`src/rtl/hsv_fader_pkg.sv`:
```
// hsv_fader shared types: channel roles, FSM states, sector role table.
// Optional brightness scaling is enabled with HSV_FADER_BRIGHTNESS_EN.
package hsv_fader_pkg;

  typedef enum logic [1:0] {
    INCREMENTING,
    DECREMENTING,
    HIGH_HOLD,
    LOW_HOLD
  } role_e;

  typedef enum logic {
    RUN,
    STOPPED
  } state_e;

  typedef struct packed {
    role_e r;
    role_e g;
    role_e b;
  } roles_t;

  function automatic roles_t sector_roles(input logic [2:0] s);
    roles_t t;
    case (s)
      3'd0: t = '{HIGH_HOLD, INCREMENTING, LOW_HOLD};
      3'd1: t = '{DECREMENTING, HIGH_HOLD, LOW_HOLD};
      3'd2: t = '{LOW_HOLD, HIGH_HOLD, INCREMENTING};
      3'd3: t = '{LOW_HOLD, DECREMENTING, HIGH_HOLD};
      3'd4: t = '{INCREMENTING, LOW_HOLD, HIGH_HOLD};
      3'd5: t = '{HIGH_HOLD, LOW_HOLD, DECREMENTING};
      default: t = '{LOW_HOLD, LOW_HOLD, LOW_HOLD};
    endcase
    return t;
  endfunction

endpackage

```
`src/rtl/hsv_fader_if.sv`:
```
// hsv_fader control/status bundle.
// brightness exists only with HSV_FADER_BRIGHTNESS_EN.
interface hsv_fader_if;
  logic       en;
  logic       dir;
  logic       mode;
  logic       start;
  logic [2:0] sector;
  logic       done;
`ifdef HSV_FADER_BRIGHTNESS_EN
  logic [7:0] brightness;

  modport master (
    output en, dir, mode, start, brightness,
    input  sector, done
  );
  modport slave (
    input  en, dir, mode, start, brightness,
    output sector, done
  );
`else
  modport master (
    output en, dir, mode, start,
    input  sector, done
  );
  modport slave (
    input  en, dir, mode, start,
    output sector, done
  );
`endif
endinterface

```
`src/rtl/hsv_fader_pwm_channel.sv`:
```
// One PWM channel: free-running counter, duty latched per period.
// HSV_FADER_BRIGHTNESS_EN adds brightness scaling of the latched duty.
module hsv_pwm_channel #(
  parameter  int PWM_INTERVAL = 1200,
  localparam int DW = $clog2(PWM_INTERVAL + 1)
) (
  input  logic          clk,
  input  logic          rst,
  input  logic [DW-1:0] duty,
`ifdef HSV_FADER_BRIGHTNESS_EN
  input  logic [7:0]    brightness,
`endif
  output logic          pwm_out
);

  localparam logic [DW-1:0] LAST = DW'(PWM_INTERVAL - 1);

  logic [DW-1:0] cnt_q, cnt_d;
  logic [DW-1:0] duty_q, duty_d;
  logic [DW-1:0] scaled;

`ifdef HSV_FADER_BRIGHTNESS_EN
  logic [DW+8:0] prod;
  // brightness+1 keeps 255 exact: duty*256>>8
  assign prod   = (DW+9)'(duty) * (DW+9)'({1'b0, brightness} + 9'd1);
  assign scaled = DW'(prod >> 8);
`else
  assign scaled = duty;
`endif

  always_comb begin
    cnt_d  = (cnt_q == LAST) ? '0 : cnt_q + DW'(1);
    duty_d = (cnt_q == LAST) ? scaled : duty_q;
  end

  always_ff @(posedge clk) begin
    if (rst) begin
      cnt_q  <= '0;
      duty_q <= '0;
    end else begin
      cnt_q  <= cnt_d;
      duty_q <= duty_d;
    end
  end

  assign pwm_out = (cnt_q < duty_q);

endmodule

```
`src/rtl/hsv_fader.sv`:
```
// HSV colour-wheel fader for a common-anode RGB LED.
// Define HSV_FADER_BRIGHTNESS_EN for the global brightness input.
module hsv_fader
  import hsv_fader_pkg::*;
#(
  parameter int PWM_INTERVAL = 1200,
  parameter int DUTY_STEP    = 12,
  parameter int STEP_CYCLES  = 24000
) (
  input  logic         clk,
  input  logic         rst,
  hsv_fader_if.slave   io,
  output logic         RGB_R,
  output logic         RGB_G,
  output logic         RGB_B
);

  localparam int DW = $clog2(PWM_INTERVAL + 1);
  localparam int SW = $clog2(STEP_CYCLES + 1);
  localparam logic [DW-1:0] PI_W = DW'(PWM_INTERVAL);
  localparam logic [DW-1:0] RMAX = DW'(PWM_INTERVAL - DUTY_STEP);
  localparam logic [DW-1:0] STEP = DW'(DUTY_STEP);
  localparam logic [SW-1:0] STEP_LAST = SW'(STEP_CYCLES - 1);

  state_e        state_q, state_d;
  logic [2:0]    sector_q, sector_d;
  logic [DW-1:0] ramp_q, ramp_d;
  logic [SW-1:0] step_cnt_q, step_cnt_d;
  logic          done_q, done_d;

  always_comb begin
    state_d    = state_q;
    sector_d   = sector_q;
    ramp_d     = ramp_q;
    step_cnt_d = step_cnt_q;
    done_d     = 1'b0;
    if (state_q == STOPPED) begin
      if (io.start || !io.mode) state_d = RUN;
    end else if (io.en) begin
      if (step_cnt_q != STEP_LAST) begin
        step_cnt_d = step_cnt_q + SW'(1);
      end else begin
        step_cnt_d = '0;
        if (!io.dir) begin
          if (ramp_q == RMAX) begin
            ramp_d   = '0;
            sector_d = (sector_q == 3'd5) ? 3'd0 : sector_q + 3'd1;
          end else begin
            ramp_d = ramp_q + STEP;
          end
        end else begin
          if (ramp_q == '0) begin
            ramp_d   = RMAX;
            sector_d = (sector_q == 3'd0) ? 3'd5 : sector_q - 3'd1;
          end else begin
            ramp_d = ramp_q - STEP;
          end
        end
        // one-shot ends on arrival at the wheel origin
        if (io.mode && sector_d == 3'd0 && ramp_d == '0) begin
          state_d = STOPPED;
          done_d  = 1'b1;
        end
      end
    end
  end

  always_ff @(posedge clk) begin
    if (rst) begin
      state_q    <= RUN;
      sector_q   <= '0;
      ramp_q     <= '0;
      step_cnt_q <= '0;
      done_q     <= 1'b0;
    end else begin
      state_q    <= state_d;
      sector_q   <= sector_d;
      ramp_q     <= ramp_d;
      step_cnt_q <= step_cnt_d;
      done_q     <= done_d;
    end
  end

  assign io.sector = sector_q;
  assign io.done   = done_q;

  function automatic logic [DW-1:0] role_duty(
    input role_e r, input logic [DW-1:0] ramp
  );
    case (r)
      INCREMENTING: return ramp;
      DECREMENTING: return PI_W - ramp;
      HIGH_HOLD:    return PI_W;
      default:      return '0;
    endcase
  endfunction

  roles_t        roles;
  logic [DW-1:0] duty_r, duty_g, duty_b;
  logic          pwm_r, pwm_g, pwm_b;

  assign roles  = sector_roles(sector_q);
  assign duty_r = role_duty(roles.r, ramp_q);
  assign duty_g = role_duty(roles.g, ramp_q);
  assign duty_b = role_duty(roles.b, ramp_q);

  hsv_pwm_channel #(.PWM_INTERVAL(PWM_INTERVAL)) u_ch_r (
    .clk(clk), .rst(rst), .duty(duty_r),
`ifdef HSV_FADER_BRIGHTNESS_EN
    .brightness(io.brightness),
`endif
    .pwm_out(pwm_r)
  );

  hsv_pwm_channel #(.PWM_INTERVAL(PWM_INTERVAL)) u_ch_g (
    .clk(clk), .rst(rst), .duty(duty_g),
`ifdef HSV_FADER_BRIGHTNESS_EN
    .brightness(io.brightness),
`endif
    .pwm_out(pwm_g)
  );

  hsv_pwm_channel #(.PWM_INTERVAL(PWM_INTERVAL)) u_ch_b (
    .clk(clk), .rst(rst), .duty(duty_b),
`ifdef HSV_FADER_BRIGHTNESS_EN
    .brightness(io.brightness),
`endif
    .pwm_out(pwm_b)
  );

  assign RGB_R = ~pwm_r;
  assign RGB_G = ~pwm_g;
  assign RGB_B = ~pwm_b;

endmodule

```
`src/flat_wrapper.sv`:
```
// flat-port wrapper written by rule: the top's interface ports become plain ports
module hsv_fader_flat import hsv_fader_pkg::*;
#(
  parameter int PWM_INTERVAL = 1200,
  parameter int DUTY_STEP    = 12,
  parameter int STEP_CYCLES  = 24000
)
  (clk, rst, RGB_R, RGB_G, RGB_B, io_en, io_dir, io_mode, io_start, io_sector, io_done);
  hsv_fader_if io_i ();
  input  logic clk;
  input  logic rst;
  output logic RGB_R;
  output logic RGB_G;
  output logic RGB_B;
  input wire logic [$bits(io_i.en)-1:0] io_en;
  input wire logic [$bits(io_i.dir)-1:0] io_dir;
  input wire logic [$bits(io_i.mode)-1:0] io_mode;
  input wire logic [$bits(io_i.start)-1:0] io_start;
  output wire logic [$bits(io_i.sector)-1:0] io_sector;
  output wire logic [$bits(io_i.done)-1:0] io_done;
  assign io_i.en = io_en;
  assign io_i.dir = io_dir;
  assign io_i.mode = io_mode;
  assign io_i.start = io_start;
  assign io_sector = io_i.sector;
  assign io_done = io_i.done;
  hsv_fader #(.PWM_INTERVAL(PWM_INTERVAL), .DUTY_STEP(DUTY_STEP), .STEP_CYCLES(STEP_CYCLES)) u_core (.clk(clk), .rst(rst), .io(io_i), .RGB_R(RGB_R), .RGB_G(RGB_G), .RGB_B(RGB_B));
endmodule
```
`config.mk`:
```
export PLATFORM = ihp-sg13g2
export DESIGN_NAME = hsv_fader_flat
export DESIGN_NICKNAME = d
export VERILOG_FILES = /design/src/rtl/hsv_fader_pkg.sv /design/src/rtl/hsv_fader_if.sv /design/src/rtl/hsv_fader_pwm_channel.sv /design/src/rtl/hsv_fader.sv /design/src/flat_wrapper.sv
export SDC_FILE = /design/constraint.sdc
export NUM_CORES = 1
export LEC_CHECK = 0
export BUFFER_PORTS_ARGS = -buffer_cell sg13g2_buf_4
export CAP_MARGIN = 20
export CORE_ASPECT_RATIO = 1.2
export CORE_MARGIN = 22
export CORE_UTILIZATION = 54
export DETAILED_ROUTE_END_ITERATION = 8
export MAX_ROUTING_LAYER = Metal4
export PLACE_DENSITY = 0.72
export SYNTH_ARGS = -nofsm -noshare
export SYNTH_HDL_FRONTEND = slang
export SYNTH_HIERARCHICAL = 1
export SYNTH_SLANG_ARGS = --single-unit
```
`constraint.sdc`:
```
create_clock -name clk -period 1.96 [get_ports clk]
set_input_delay 0.294 -clock clk [delete_from_list [all_inputs] [get_ports clk]]
set_output_delay 0.294 -clock clk [all_outputs]
set_load 0.02 [all_outputs]
```
==> reports/metrics.csv <==
stage,metric,value,unit
layout,fin nets,905,
logic_synthesis,cell taking the most area after synthesis,dfrbpq_1,
layout,Fill cells,1048,
timing,Final Hold Viols,0,
global_routing,number of global-route vias before repair,5283,
global_routing,first-pass GRT wire length,31150,µm
worst_setup_path,R2R cell count,7,
die,Cell Rows,41,
worst_setup_path,WP data required,1.67,ns
routing,post-route ant nets,0,
worst_setup_path,Worst R2R Setup Slack,0.31,ns
routing,Residual DRC,0,
worst_hold_path,hold depth,2,
routing,drt first pass iters,5,
layout,Layout Utilization,62.70,%
layout,ratio of cells with drive above 1 in the final layout,5.122,%
logic_synthesis,Mapped Area,10970,µm²
logic_synthesis,Post-Syn Area per Cell,14.36,µm²
logic_synthesis,Seq cells post-synth,95,
placed_design,post-DP HPWL,14290,µm
timing,RSZ-0062 raised after global routing,no,
routing,via/cell ratio,6.057,
worst_hold_path,path category of the worst min-delay check,in -> reg,
timing,fin. max-slew vios,0,
timing,pins over their fanout limit,1,
timing,Worst Hold Margin,0.1742,ns
die,n_taps,0,
logic_synthesis,synth unique cells,35,
clock_network,hold buffer count at CTS,0,
worst_setup_path,Worst R2R Start,u_core/ramp_q[10],
layout,Layout area overhead,14.78,%
worst_hold_path,min-delay src,rst,
routing,Metal4 WL post-DR,945,µm
logic_synthesis,"Seq/Total Area, Yosys",42.42,%
routing,Top Layer Used,Metal4,
worst_setup_path,critical path type,reg -> out,
die,Core ar.,20090,µm²
timing,setup TNS,0,ns
worst_setup_path,CP endpoint kind,primary output,
power_and_ir_drop,Max VDD drop,15330,µV
clock_network,CTS root buf,buf_8,
routing,Routed WL,18760,µm
layout,ANT cells,0,
clock_network,clock latency reported for the late side of the worst-skew pair,0.30,ns
timing,Final Skew,0.009346,ns
routing,DR iter-0 viols,427,
timing,fmax,601.0,MHz
clock_network,clock transition at the registers of the reported paths,0.03,ns
placed_design,port bufs,12,
flow_run,number of max-cap violations,0,
logic_synthesis,cells after synthesis,764,
global_routing,initial antenna violation count,0,
worst_setup_path,CP max FO,7,
die,Die ar.,34850,µm²
logic_synthesis,Yosys top cell area share,42.42,%
die,Die Ht,200.1,µm
routing,Routed Metal2 length,10550,µm
power_and_ir_drop,P per Cell Area,362.3,nW/µm²
timing,Max-slew headroom,85.29,%
timing,Tmin final,1.664,ns
worst_setup_path,type of origin of the critical path,flop,
timing,final setup fails,0,
layout,Multi-input gate area,5730,µm²
worst_hold_path,Worst Hold Endpoint,u_core/u_ch_r/duty_q[1],
worst_setup_path,FF-to-FF End,u_core/io.done,
global_routing,gr ovfl total,0,
clock_network,clk buf depth,2,
clock_network,CTS tree,done,
die,Starting Density,54.63,%
clock_network,Post-CTS Resized,0,
clock_network,CTS H-tree lvls,4,
logic_synthesis,warnings from Yosys,7,
layout,Sequential Area,4654,µm²
routing,Vias,5439,
power_and_ir_drop,Leak,525.6,nW
routing,wire per inst,20.90,µm
global_routing,largest net degree at the start of global routing,17,
clock_network,Num CTS Buffers,17,
die,Die X,174.1,µm
die,# IOs,13,
timing,Tcrit/Tclk final,84.89,%
clock_network,post-CTS setup buffers,0,
placed_design,Final GP Congestion,0.6035,
routing,wire length on Metal3,7267,µm
logic_synthesis,Area contributors post-synth,"dfrbpq_1 42%, nand2_1 7.5%, nor2_1 6.2%",
outcome,outcome,"complete, but fails checks",
clock_network,clk sink count,95,
outcome,failing checks,max-fanout violations,
global_routing,gr usage total,10.50,%
worst_setup_path,arrival time at the worst endpoint,1.37,ns
timing,Least-Margin Pin Slew,0.3688,ns
[registers in the layout, summed over array words and instances (netlist names), 3 cells and up]
signal                count
u_core/io.sector          3
u_core/ramp_q             9
u_core/step_cnt_q        15
u_core/u_ch_b/cnt_q      11
u_core/u_ch_b/duty_q     11
u_core/u_ch_g/cnt_q      11
u_core/u_ch_g/duty_q     11
u_core/u_ch_r/cnt_q      11
u_core/u_ch_r/duty_q     11
[cells in the final DEF, fill, tap and decap left out, drive strengths merged, types with 4 or more instances in the layout]
cell type    n
a21oi       61
a221oi      25
tiehi       95
nand4       13
o21ai       48
a22oi       15
nor3        17
and3         4
xor2        23
mux2         6
xnor2       38
nor2        96
nand2b      36
and4         4
tielo        6
nand3b       9
nor4        14
nor2b       29
nand3       20
dfrbpq      95
buf         73
nand2      114
inv         42
and2         8
[worst max path at each step]
stage / startpoint / end / slack [ns]
global placement: u_core/ramp_q[10] / u_core/io.done / 0.38
finish: u_core/u_ch_r/cnt_q[8] / RGB_R / 0.30
global route: u_core/u_ch_r/cnt_q[8] / RGB_R / 0.14
detailed placement: u_core/ramp_q[10] / u_core/io.done / 0.37
CTS: u_core/u_ch_r/cnt_q[8] / RGB_R / 0.27
floorplan: io_dir / u_core/io.done / 0.64
[area by class of cell]
cell class | instances | area share (%)
tie cells | 101 | 5.820
clock inverters | 1 | 0.04322
inverters | 41 | 1.772
repair buffers | 56 | 3.962
flip-flops and latches | 95 | 36.95
clock buffers | 17 | 5.950
multi-input cells | 587 | 45.50
[critical path, cell delays in order (launching register included)]
cell and delay (ns):
dfrbpq_1 0.24, xor2_1 0.13, nor4_1 0.18, nand4_1 0.16, a221oi_1 0.14, nor2_1 0.08, inv_1 0.04, buf_4 0.10
[through the flow]
step | cells | worst slack (ns) | power, W | area, µm²
2_1_floorplan | 860 | 0.6411 | 0.002758 | 11670
6_report | 898 | 0.2962 | 0.004563 | 12590
4_1_cts | 898 | 0.2721 | 0.004599 | 12590
3_3_place_gp | 880 | 0.3809 | 0.002782 | 11840
5_1_grt | 898 | 0.1350 | 0.004692 | 12590
3_5_place_dp | 880 | 0.3652 | 0.002786 | 11840
[logic make-up (layout without fill, tap and decap cells)]
logic type / count (synthesis) / in the layout / synth area share [%]
simple gates: 368 / 368 / 29.01
compound gates: 152 / 152 / 14.15
flops: 95 / 95 / 42.42
buf+inv: 77 / 115 / 5.028
xor+xnor: 61 / 61 / 8.071
mux: 6 / 6 / 0.9923
other cells: 5 / 101 / 0.3308
[metal layers]
metal / track usage (%) / up-vias
Metal2: 21.21 / 2396
Metal5: - / -
Metal3: 10.22 / 206
Metal4: 0.1732 / 0
Metal1: - / 2837
[power by group]
part	total [W]	switching, W	internal (W)
logic	0.000101	0.0000655	0.0000357
registers	0.00266	0.0000166	0.00265
clock network	0.00180	0.000574	0.00122
total	0.00456	0.000657	0.00391
[synthesized netlist by cell type, drive strengths merged]
master	n
o21ai	48
nor4	14
tielo	1
and2	8
xnor2	38
xor2	23
nand2b	36
a221oi	25
nor3	17
buf	36
a22oi	15
mux2	6
nand4	13
tiehi	4
nor2b	29
inv	41
dfrbpq	95
and4	4
nand3	20
and3	4
or2	3
nand3b	9
a21o	3
or4	1
nor2	96
nand2	114
a21oi	61
Power figures use the tool's default switching activity.
